File: src/rtl/sub_pipe.sv
// Two-stage pipelined WIDTH-bit subtractor with magnitude / wrap / unsigned-saturate /
// signed-saturate result modes, status flags and a valid/ready handshake on both sides.
module sub_pipe #(
    parameter int WIDTH = 8
) (
    input  logic             clk_i,
    input  logic             rst_i,
    input  logic             in_valid_i,
    output logic             in_ready_o,
    input  logic [WIDTH-1:0] a_i,
    input  logic [WIDTH-1:0] b_i,
    input  logic [1:0]       mode_i,
    output logic             out_valid_o,
    input  logic             out_ready_i,
    output logic [WIDTH-1:0] diff_o,
    output logic             neg_o,
    output logic             ovf_o,
    output logic             zero_o
);

    typedef enum logic [1:0] {
        MODE_MAG  = 2'b00,
        MODE_WRAP = 2'b01,
        MODE_USAT = 2'b10,
        MODE_SSAT = 2'b11
    } mode_e;

    localparam logic [WIDTH-1:0] SMIN = {1'b1, {(WIDTH-1){1'b0}}};
    localparam logic [WIDTH-1:0] SMAX = {1'b0, {(WIDTH-1){1'b1}}};

    logic             s1_valid_q;
    logic [WIDTH:0]   s1_sum_q, s1_sum_d;
    logic             s1_sovf_q, s1_sovf_d;
    mode_e            s1_mode_q;

    logic             s2_valid_q;
    logic [WIDTH-1:0] diff_q, diff_d;
    logic             neg_q, neg_d;
    logic             ovf_q, ovf_d;
    logic             zero_q, zero_d;

    logic             s1_adv, s2_adv, accept;
    logic [WIDTH-1:0] res;
    logic             borrow;

    assign s2_adv     = !s2_valid_q || out_ready_i;
    assign s1_adv     = !s1_valid_q || s2_adv;
    assign in_ready_o = s1_adv && !rst_i;
    assign accept     = in_valid_i && in_ready_o;

    // Carry out of a + ~b + 1 is the no-borrow indication.
    assign s1_sum_d  = {1'b0, a_i} + {1'b0, ~b_i} + {{WIDTH{1'b0}}, 1'b1};
    assign s1_sovf_d = (a_i[WIDTH-1] != b_i[WIDTH-1]) && (s1_sum_d[WIDTH-1] != a_i[WIDTH-1]);

    always_ff @(posedge clk_i) begin
        if (rst_i) begin
            s1_valid_q <= 1'b0;
            s1_sum_q   <= '0;
            s1_sovf_q  <= 1'b0;
            s1_mode_q  <= MODE_MAG;
        end else if (s1_adv) begin
            s1_valid_q <= accept;
            if (accept) begin
                s1_sum_q  <= s1_sum_d;
                s1_sovf_q <= s1_sovf_d;
                s1_mode_q <= mode_e'(mode_i);
            end
        end
    end

    always_comb begin
        res    = s1_sum_q[WIDTH-1:0];
        borrow = !s1_sum_q[WIDTH];
        diff_d = res;
        neg_d  = borrow;
        ovf_d  = 1'b0;
        case (s1_mode_q)
            MODE_MAG:  if (borrow) diff_d = -res;
            MODE_WRAP: diff_d = res;
            MODE_USAT: begin
                if (borrow) begin
                    diff_d = '0;
                    ovf_d  = 1'b1;
                end
            end
            MODE_SSAT: begin
                // True sign of the infinite-precision result.
                neg_d = res[WIDTH-1] ^ s1_sovf_q;
                ovf_d = s1_sovf_q;
                if (s1_sovf_q) diff_d = neg_d ? SMIN : SMAX;
            end
            default: diff_d = res;
        endcase
        zero_d = (diff_d == '0);
    end

    always_ff @(posedge clk_i) begin
        if (rst_i) begin
            s2_valid_q <= 1'b0;
            diff_q     <= '0;
            neg_q      <= 1'b0;
            ovf_q      <= 1'b0;
            zero_q     <= 1'b0;
        end else if (s2_adv) begin
            s2_valid_q <= s1_valid_q;
            if (s1_valid_q) begin
                diff_q <= diff_d;
                neg_q  <= neg_d;
                ovf_q  <= ovf_d;
                zero_q <= zero_d;
            end
        end
    end

    assign out_valid_o = s2_valid_q;
    assign diff_o      = diff_q;
    assign neg_o       = neg_q;
    assign ovf_o       = ovf_q;
    assign zero_o      = zero_q;

endmodule

File: config.mk
export PLATFORM = asap7
export DESIGN_NAME = sub_pipe
export DESIGN_NICKNAME = d
export VERILOG_FILES = /design/src/rtl/sub_pipe.sv
export SDC_FILE = /design/constraint.sdc
export NUM_CORES = 1
export LEC_CHECK = 0
export BUFFER_PORTS_ARGS = -buffer_cell BUFx2_ASAP7_75t_R
export CELL_PAD_IN_SITES_DETAIL_PLACEMENT = 1
export CELL_PAD_IN_SITES_GLOBAL_PLACEMENT = 1
export CORE_AREA = 1 1 9.2 9.4
export CORNER = TC
export DETAILED_ROUTE_END_ITERATION = 8
export DIE_AREA = 0 0 10.2 10.4
export PLACE_DENSITY = 0.81
export SYNTH_ARGS = -nofsm -noshare
export SYNTH_HDL_FRONTEND = slang
export SYNTH_SLANG_ARGS = --single-unit
File: constraint.sdc
# times in ps, capacitances in fF
create_clock -name clk_i -period 370 [get_ports clk_i]
set_input_delay 74 -clock clk_i [delete_from_list [all_inputs] [get_ports clk_i]]
set_output_delay 74 -clock clk_i [all_outputs]
set_load 0.5 [all_outputs]
# Yosys cells after proc, flatten, opt, wreduce, memory -nomap -nowiden
# Cells that the tools add are included.
dict set report op_classes {
  add_sub_neg 3
  eq_ne 5
  mux 8
  bitwise 2
  n_reduce_logical 13
}
# operator n
set op_table {}
lappend op_table {{8-bit 2-to-1 mux} 4}
lappend op_table {{8-bit one-hot mux with 4 select lines} 1}
lappend op_table {{8-bit by 8-bit adder with 9-bit output} 1}
lappend op_table {{9-bit by 1-bit adder with 9-bit output (second input constant)} 1}
lappend op_table {{8-bit logical NOT} 1}
lappend op_table {{8-bit negation} 1}
lappend op_table {{8-bit inverter} 1}
lappend op_table {{2-bit equality test (second input constant)} 2}
lappend op_table {{1-bit logical NOT} 4}
lappend op_table {{2-bit AND reduction} 2}
lappend op_table {{1-bit logical AND} 3}
lappend op_table {{2-bit by 1-bit equality test with 1-bit output (second input constant)} 1}
lappend op_table {{2-bit logical NOT} 1}
lappend op_table {{1-bit logical OR} 2}
lappend op_table {{1-bit 2-to-1 mux} 2}
lappend op_table {{1-bit != test} 2}
lappend op_table {{1-bit one-hot mux with 2 select lines} 1}
lappend op_table {{1-bit bitwise XOR} 1}
dict set report totals {
  ff_bits 25
  out_inout_bits 13
  elab_cells 40
}

# Logic depth before layout (Yosys ltp)
# Gate-level depths: netlist of the first run.
dict set report logic_depth {
  depth_word 6
  ltp_mapped 9
}

# Worst setup path before layout of the first run
# No wires, ideal clock.
dict set report synth_timing {
  path_kind {input-to-reg}
  start {in a_i[0]}
  end {reg s1_sum_q[8]}
  setup_time_ps 18.9
  arrival_ps 293.6
  required_ps 351.1
  path_slack_ps 57.5
  stages 9
  n_path_buf 0
  cell_sequence {INVx1 AO22x1 AO22x1 FAx1 MAJx2 MAJx2 MAJx2 MAJx2 OA21x2}
}
dict set report synth_via {
  elab_chain_len 2
}
# item line_no
set synth_lines {}
lappend synth_lines {{start, declared} 10} ;# input logic [WIDTH-1:0] a_i,
lappend synth_lines {{8-bit by 8-bit adder with 9-bit output} 52} ;# assign s1_sum_d = {1'b0, a_i} + {1'b0, ~b_i} + {{WIDTH{1'b0}}, 1'b1};
lappend synth_lines {{9-bit by 1-bit adder with 9-bit output} 52}
lappend synth_lines {{end signal, assigned} 64} ;# s1_sum_q <= s1_sum_d;
lappend synth_lines {{end, declared} 32} ;# logic [WIDTH:0] s1_sum_q, s1_sum_d;
# No other way between the ends.
# A chain may end at the register's enable or synchronous reset.

# Final worst setup path of the first run
dict set report layout_timing {
  start {reg s1_mode_q[1]}
  end {reg zero_q (netlist: zero_o)}
}
dict set report layout_via {
  elab_chain_len 3
}
# item line_no
set layout_lines {}
lappend layout_lines {{start, declared} 34} ;# mode_e s1_mode_q;
lappend layout_lines {{start signal, assigned} 66} ;# s1_mode_q <= mode_e'(mode_i);
lappend layout_lines {{2-bit equality test (tied with other cells)} 77} ;# case (s1_mode_q)
lappend layout_lines {{8-bit one-hot mux with 4 select lines *} 77}
lappend layout_lines {{8-bit logical NOT *} 94} ;# zero_d = (diff_d == '0);
lappend layout_lines {{end signal, assigned} 110} ;# zero_q <= zero_d;
lappend layout_lines {{end, declared} 40} ;# logic zero_q, zero_d;
# Mark *: on every way between the ends. The rest lies on a longest branch, timed or not.

==> flow_summary.toml, run 1 <==
[critical_path]
critPathRequiredTime_ps = 411
worstSetupStartpoint = "s1_mode_q[1]"
rrSetupSlack_ps = 65
worstReg2RegStart = "s1_mode_q[1]"
cp_max_fo = 9
critical_path_class = "reg -> reg"
reg2reg_depth = 7
cp-start-kind = "flop"
cpLargestDelayFamily = "flip-flops"
crit_cells = 7
timing.rr.end = "zero_o"
critPathCapture = "zero_o"
cp_slowest_cell = "DFFHQNx1"
critPathMaxStageDelay_ps = 92
worstSetupEndpointType = "flop"
path_common_cell = "AND4x1"
critPathBufInv = 1
crit_chain = "BUFx3 -> OR2x2 -> AO32x1 -> AOI21x1 -> AND4x1 -> AND4x1 -> OA21x2"
worst-endpoint-arrival_ps = 346

[routing]
drt-total-wl_um = 504
first_pass_iters = 4
drc = 0
viasPerCell = 6.091
num_vias = 1931
drt_iter0_markers = 29
wl_m4_um = 38
wl_per_cell_um = 1.590
ant_nets = 0
dr_wl_m3_um = 250
m2_length_um = 197

[clocking]
ctsResizeCount = 0
clk_path_buf_depth = 2
cts-root-buf = "BUFx2"
cts_setup_buffers = 0
insertion_delay_ps = 50
cts_made_buffers = 3
cts.clk_slew.worst_paths_ps = 42
cts_sinks = 25
htree_num_levels = 1
postCtsHoldBufs = 0
cts_tree = "built"

[status]
status = "completed"

[global_routing]
grt_max_degree = 17
grt_pass1_wl_um = 860
track_usage_pct = 6.130
first_global_vias = 2003
globalRouteOverflowTotal = 0

[synthesis]
synth_area_per_cell_um2 = 0.1265
synth_top_area_share_pct = 24.95
synth-seq-area-share_pct = 24.95
postSynthCellCount = 231
synth.net_count = 255
synth_cell_types = 40
synth_area_leaders = "DFFHQNx1, INVx1, XNOR2x2"
synth_seq_cells = 25
synth_area_um2 = 29.22
ys.flop_type = "DFFHQNx1"
synth_top_cell_by_area = "DFFHQNx1"
synthArstFlopShare_pct = 0
yosysWarnings = 1

[sta]
report.final.hold_viol_count = 0
finClkSkew_ps = 4.493
rsz0062_at_grt = "false"
fmax_mhz = 3281
fin_crit_ps = 304.8
setup_tns_ps = 0
slew_headroom_pct = 60.91
finalSetupViolations = 0
post-route-period-util_pct = 82.38
worst_pin_slew_ps = 125.1
slew_violations = 0

[pwr]
p_leak_nw = 24.39
power.total_mw = 0.2240
power_density_mw_per_mm2 = 7038
vdd_drop_max_uv = 1742

[finish]
area_growth_pct = 8.933
fin_util_pct = 48.19
n_fill_cell = 464
mostFrequentLayoutCells = "INVx1, BUFx2, DFFHQNx1, OA21x2"
drive_gt1_share_pct = 40.47
diodes = 0
nNetsFinal = 282

[placement]
hpwl_um = 412.1
port_buffers = 34
gp_congestion = 0.5186

[floorplan]
die_h_um = 10.40
io_pins = 35
dieArea_um2 = 106.1
die_w_um = 10.20
start_util_pct = 44.24
core_area_um2 = 66.05
rows = 30

[hold_path]
hold_path_class = "in -> reg"

[flow_run]
drv_cap = 0
==> cell families (layout without fill, tap and decap cells) <==
kind of cell / count (synthesis) / in the layout / synth area share (%)
AO/OA/AOI/OAI: 70 / 70 / 30.04
AND/OR/NAND/NOR: 63 / 63 / 21.61
buffers and inverters: 55 / 81 / 13.72
flip-flops: 25 / 25 / 24.95
XOR/XNOR: 11 / 11 / 6.038
adder cells (fa/ha/maj): 7 / 7 / 3.643
==> report_power, final <==
| part | internal, mW | switching [mW] |
|---|---|---|
| registers | 0.0892 | 0.0120 |
| logic | 0.0472 | 0.0402 |
| clock network | 0.0111 | 0.0244 |
| total | 0.147 | 0.0765 |
==> metrics by stage <==
step	std cells	instance area (µm²)	hold slack (ps)	setup WS [ps]
finish	317	31.83	38.96	65.18
global route	317	31.83	34.73	54.63
CTS	317	31.83	37.03	63.48
detailed placement	313	31.54	58.11	24.14
global placement	313	31.54	58.23	27.74
floorplan	231	29.22	56.38	57.49
==> worst min-delay path by stage <==
| stage | start | end | slack [ps] | depth (start not counted) |
|---|---|---|---|---|
| 2_1_floorplan | neg_o | neg_o | 56 | 1 |
| 3_3_place_gp | diff_o[7] | diff_o[7] | 58 | 1 |
| 3_5_place_dp | neg_o | neg_o | 58 | 1 |
| 4_1_cts | mode_i[1] | s1_mode_q[1] | 37 | 2 |
| 5_1_grt | mode_i[1] | s1_mode_q[1] | 35 | 2 |
| 6_report | mode_i[1] | s1_mode_q[1] | 39 | 2 |
==> sequential cells by signal, summed over array words and instances, names as in the netlist <==
signal and flops:
s1_sum_q 9, s1_valid_q 1, ovf_o 1, neg_o 1, zero_o 1, diff_o 8
s1_sovf_q 1, out_valid_o 1, s1_mode_q 2
==> cell type report <==
| cell class | instances | area, µm² | area share (%) |
|---|---|---|---|
| Sequential cell | 25 | 7.290 | 22.90 |
| Clock buffer | 4 | 0.2916 | 0.9162 |
| Timing Repair Buffer | 38 | 2.829 | 8.887 |
| Tap cell | 60 | 1.750 | 5.497 |
| Multi-Input combinational cell | 151 | 17.92 | 56.30 |
| Inverter | 39 | 1.750 | 5.497 |
==> synth_stat cells, types with 2 or more instances <==
cell type   n
AND2x2      3
AND3x1     11
AND4x1      5
AO21x1      9
AO221x1     3
AO22x1      4
AO32x1      2
AOI211x1    6
AOI21x1     4
AOI22x1     2
BUFx12f     2
BUFx2       5
BUFx6f      8
DFFHQNx1   25
FAx1        2
INVx1      38
MAJx2       5
NAND2x1    11
NAND3x1     2
NOR2x1      7
OA211x2    10
OA21x2     14
OA31x2      4
OAI21x1    11
OR2x2       5
OR3x1       9
OR4x2       2
XNOR2x2     9
XOR2x2      2
==> routing by layer <==
metal | vias up | global-route usage (%) | share of wire [%]
M7 | - | 0 | 0
M6 | 0 | 0 | 0
M5 | 0 | 2.195 | 3.6
M4 | 13 | 1.847 | 7.5
M3 | 60 | 12.95 | 50
M2 | 1015 | 12.71 | 39
M1 | 843 | - | -
(Power assumes the default switching activity.)
==> inputs of run 2 (changes only) <==
==> constraint.sdc (replaced) <==
# times in ps, capacitances in fF
create_clock -name clk_i -period 290 [get_ports clk_i]
set_input_delay 58 -clock clk_i [delete_from_list [all_inputs] [get_ports clk_i]]
set_output_delay 58 -clock clk_i [all_outputs]
set_load 0.5 [all_outputs]
==> flow_summary.toml, run 2 (synthesized netlist as in run 1, its figures left out) <==
[critical_path]
worstSetupEndpointType = "flop"
rrSetupSlack_ps = 8
worstReg2RegStart = "s1_mode_q[0]"
cp_max_fo = 10
critPathRequiredTime_ps = 331
cp-start-kind = "flop"
critical_path_class = "reg -> reg"
worst-endpoint-arrival_ps = 323
timing.rr.end = "zero_o"
reg2reg_depth = 7

[routing]
viasPerCell = 6.167
drc = 0
drt-total-wl_um = 517
ant_nets = 0
wl_per_cell_um = 1.539
num_vias = 2072
first_pass_iters = 2
drt_iter0_markers = 42

[sta]
finClkSkew_ps = 4.061
worst_pin_slew_ps = 71.37
whs_ps = 22.74
rsz0062_at_grt = "false"
finalSetupViolations = 0
report.final.hold_viol_count = 0
post-route-period-util_pct = 97.31
fmax_mhz = 3543
fin_crit_ps = 282.2
slew_violations = 0
slew_headroom_pct = 77.70

[pwr]
power_density_mw_per_mm2 = 9083
p_leak_nw = 27.45
vdd_drop_max_uv = 2041

[finish]
largest_register_ffs = 9
area_growth_pct = 15.97
n_fill_cell = 490
finalNonFillerCells = 336
mostFrequentLayoutCells = "BUFx2, INVx1, DFFHQNx1, BUFx3, OA21x2"
layout_commonest_cell = "BUFx2"
largest_register = "s1_sum_q"
drive_gt1_share_pct = 46.38
nNetsFinal = 301
diodes = 0

[clocking]
cts-root-buf = "BUFx2"
cts_made_buffers = 3
postCtsHoldBufs = 0
htree_num_levels = 1
cts_tree = "built"
cts_setup_buffers = 0
ctsResizeCount = 0
cts.clk_slew.worst_paths_ps = 43
insertion_delay_ps = 50
cts_sinks = 25
clk_path_buf_depth = 2

[hold_path]
hold_end = "s1_mode_q[1]"
hold_depth = 2
worstHoldStart = "mode_i[1]"
hold_path_class = "in -> reg"

[global_routing]
grt_max_degree = 17
track_usage_pct = 6.349
first_global_vias = 2059
globalRouteOverflowTotal = 0
grt_pass1_wl_um = 885

[floorplan]
rows = 30
io_pins = 35
dieArea_um2 = 106.1
core_area_um2 = 66.05
start_util_pct = 44.24
die_w_um = 10.20
die_h_um = 10.40

[placement]
gp_congestion = 0.5351
placed_cells = 332
hpwl_um = 433.9
port_buffers = 34

[status]
status = "completed"

[flow_run]
drv_cap = 0
==> run 2: critical path: stages (launching register included) <==
cell	delay [ps]
DFFHQNx1	65
BUFx3	35
NAND2x1	27
OA31x2	34
OA211x2	29
AND4x1	31
AND4x1	30
OA21x2	21
==> run 2: worst max path at each step <==
stage | start | endpoint | cells past startpoint
2_1_floorplan | a_i[0] | s1_sum_q[8] | 9
3_3_place_gp | a_i[0] | s1_sum_q[8] | 10
3_5_place_dp | a_i[0] | s1_sum_q[8] | 10
4_1_cts | s1_mode_q[0] | zero_o | 7
5_1_grt | s1_mode_q[0] | zero_o | 7
6_report | s1_mode_q[0] | zero_o | 7
==> run 2: final cells by class <==
type / instances / area, µm² / share of cell area [%]
Clock buffer: 4 / 0.4228 / 1.248
Inverter: 39 / 1.925 / 5.680
Sequential cell: 25 / 7.290 / 21.51
Multi-Input combinational cell: 151 / 17.95 / 52.97
Tap cell: 60 / 1.750 / 5.164
Timing Repair Buffer: 57 / 4.549 / 13.43
==> run 2: per-layer routing <==
metal	global-route usage (%)	share of wire [%]	wire, µm
M7	0	0	0
M6	0	0	0
M5	2.038	3.1	16
M4	1.965	7.5	39
M3	13.48	51	264
M2	13.27	38	198
==> run 2: through the flow <==
step | power (mW) | util, % | TNS, ps | area [µm²] | setup WS (ps)
after floorplan | 0.2380 | - | 0 | 29.42 | 0.05554
after global placement | 0.2545 | 50.66 | -63.94 | 33.46 | -33.47
after detailed placement | 0.2566 | 50.66 | -71.91 | 33.46 | -38.10
after CTS | 0.3100 | 51.30 | 0 | 33.88 | 8.601
after global routing | 0.3182 | 51.30 | 0 | 33.88 | 0.4667
final | 0.3078 | 51.30 | 0 | 33.88 | 7.789
==> run 2: where the power goes <==
group	switching (mW)	total [mW]	internal, mW
sequential	0.00939	0.123	0.114
clock	0.0312	0.0564	0.0252
combinational	0.0602	0.128	0.0681
total	0.101	0.308	0.207
==> inputs of run 3 (changes only) <==
--- a/config.mk
+++ b/config.mk
@@ -12,7 +12,7 @@
 export CORNER = TC
 export DETAILED_ROUTE_END_ITERATION = 8
 export DIE_AREA = 0 0 10.2 10.4
-export PLACE_DENSITY = 0.81
+export PLACE_DENSITY_LB_ADDON = 0.1
 export SYNTH_ARGS = -nofsm -noshare
 export SYNTH_HDL_FRONTEND = slang
 export SYNTH_SLANG_ARGS = --single-unit
==> flow_summary.toml, run 3 (synthesized netlist as in run 1, its figures left out) <==
[finish]
mostFrequentLayoutCells = "BUFx2, INVx1, DFFHQNx1, BUFx3, OA21x2"
largest_register_ffs = 9
fin_util_pct = 51.26
largest_register = "s1_sum_q"
nNetsFinal = 302
area_growth_pct = 15.87
layout_commonest_cell = "BUFx2"
drive_gt1_share_pct = 46.93
finalNonFillerCells = 337
diodes = 0

[global_routing]
grt_max_degree = 17
first_global_vias = 2107
grt_pass1_wl_um = 901
track_usage_pct = 6.430
globalRouteOverflowTotal = 0

[routing]
num_vias = 2065
wl_per_cell_um = 1.564
drc = 0
ant_nets = 0
drt-total-wl_um = 527
drt_iter0_markers = 35
viasPerCell = 6.128
first_pass_iters = 3

[critical_path]
critPathMaxStageDelay_ps = 61
critPathRequiredTime_ps = 334
crit_chain = "BUFx6f -> OR2x2 -> AO32x1 -> AO21x1 -> AND5x1 -> AND4x1 -> OA21x2"
worstSetupEndpointType = "flop"
critPathBufInv = 1
cp_slowest_cell = "DFFHQNx1"
cpLargestDelayFamily = "simple AND/OR/NAND/NOR gates"
critical_path_class = "reg -> reg"
worst-endpoint-arrival_ps = 320
cp_max_fo = 16
cp-start-kind = "flop"

[hold_path]
hold_path_class = "in -> reg"

[sta]
fmax_mhz = 3619
slew_violations = 0
rsz0062_at_grt = "false"
post-route-period-util_pct = 95.29
finClkSkew_ps = 4.302
worst_pin_slew_ps = 68.11
setup_slack_ps = 13.66
report.final.hold_viol_count = 0
finalSetupViolations = 0
fin_crit_ps = 276.3
slew_headroom_pct = 78.72

[placement]
placed_cells = 333
gp_congestion = 0.5316
place_ws_ps = -37.98
hpwl_um = 443.1
port_buffers = 34

[flow_run]
drv_cap = 0

[pwr]
power.share.clock_pct = 15.3
p_comb_share_pct = 43.2
power_switching_mw = 0.1007
p_leak_nw = 27.47
seqPwrFrac_pct = 41.5
p_int_mw = 0.1965
power_density_mw_per_mm2 = 8780
vdd_drop_max_uv = 1989
switching_share_pct = 33.89

[clocking]
clk_path_buf_depth = 2
cts_tree = "built"
htree_num_levels = 1
cts.clk_slew.worst_paths_ps = 44
cts_setup_buffers = 0
cts-root-buf = "BUFx2"
cts_made_buffers = 3
insertion_delay_ps = 51
cts_sinks = 25

[floorplan]
die_h_um = 10.40
rows = 30
dieArea_um2 = 106.1
start_util_pct = 44.24
core_area_um2 = 66.05
io_pins = 35
die_w_um = 10.20

[status]
status = "completed"
## run 3: cell type report
type / count / area [µm²]
inverters: 39 / 1.925
flip-flops and latches: 25 / 7.305
well taps: 60 / 1.750
multi-input cells: 151 / 17.95
repair buffers: 58 / 4.636
clock buffers: 4 / 0.2916
fillers: 506 / 32.19
## run 3: metal layers
metal / track usage [%] / wire length [µm] / vias to the layer above
M1: - / - / 883
M2: 13.44 / 202 / 1106
M3: 13.97 / 274 / 61
M4: 1.572 / 32 / 15
M5: 2.038 / 18 / 0
M6: 0 / 0 / 0
M7: 0 / 0 / -
## run 3: power by group through the flow
| stage | sequential, mW | clock [mW] | combinational, mW |
|---|---|---|---|
| after floorplan | 0.125 | 0 | 0.113 |
| after global placement | 0.128 | 0 | 0.128 |
| after detailed placement | 0.128 | 0 | 0.129 |
| after CTS | 0.123 | 0.0470 | 0.129 |
| after global routing | 0.124 | 0.0489 | 0.135 |
| final | 0.123 | 0.0454 | 0.129 |
## run 3: worst paths after layout
path	startpoint	end	slack, ps	depth (start not counted)
max	s1_mode_q[1]	zero_o	14	7
min	mode_i[1]	s1_mode_q[1]	22	2
max reg2reg	s1_mode_q[1]	zero_o	14	7
min reg2reg	neg_o	neg_o	57	1
## run 3: what timing repair did
item	in CTS	in global routing
setup endpoints to repair	0	1
hold buffers	0	0
resized for setup	0	1
## run 3: per-stage QoR
stage	TNS, ps	hold WS (ps)	instance area (µm²)	total power, mW
floorplan	0	56.38	29.42	0.2380
global placement	-67.58	58.26	33.55	0.2557
detailed placement	-73.58	58.39	33.55	0.2571
CTS	0	20.65	33.84	0.2996
global route	0	19.24	33.85	0.3080
finish	0	21.83	33.85	0.2972
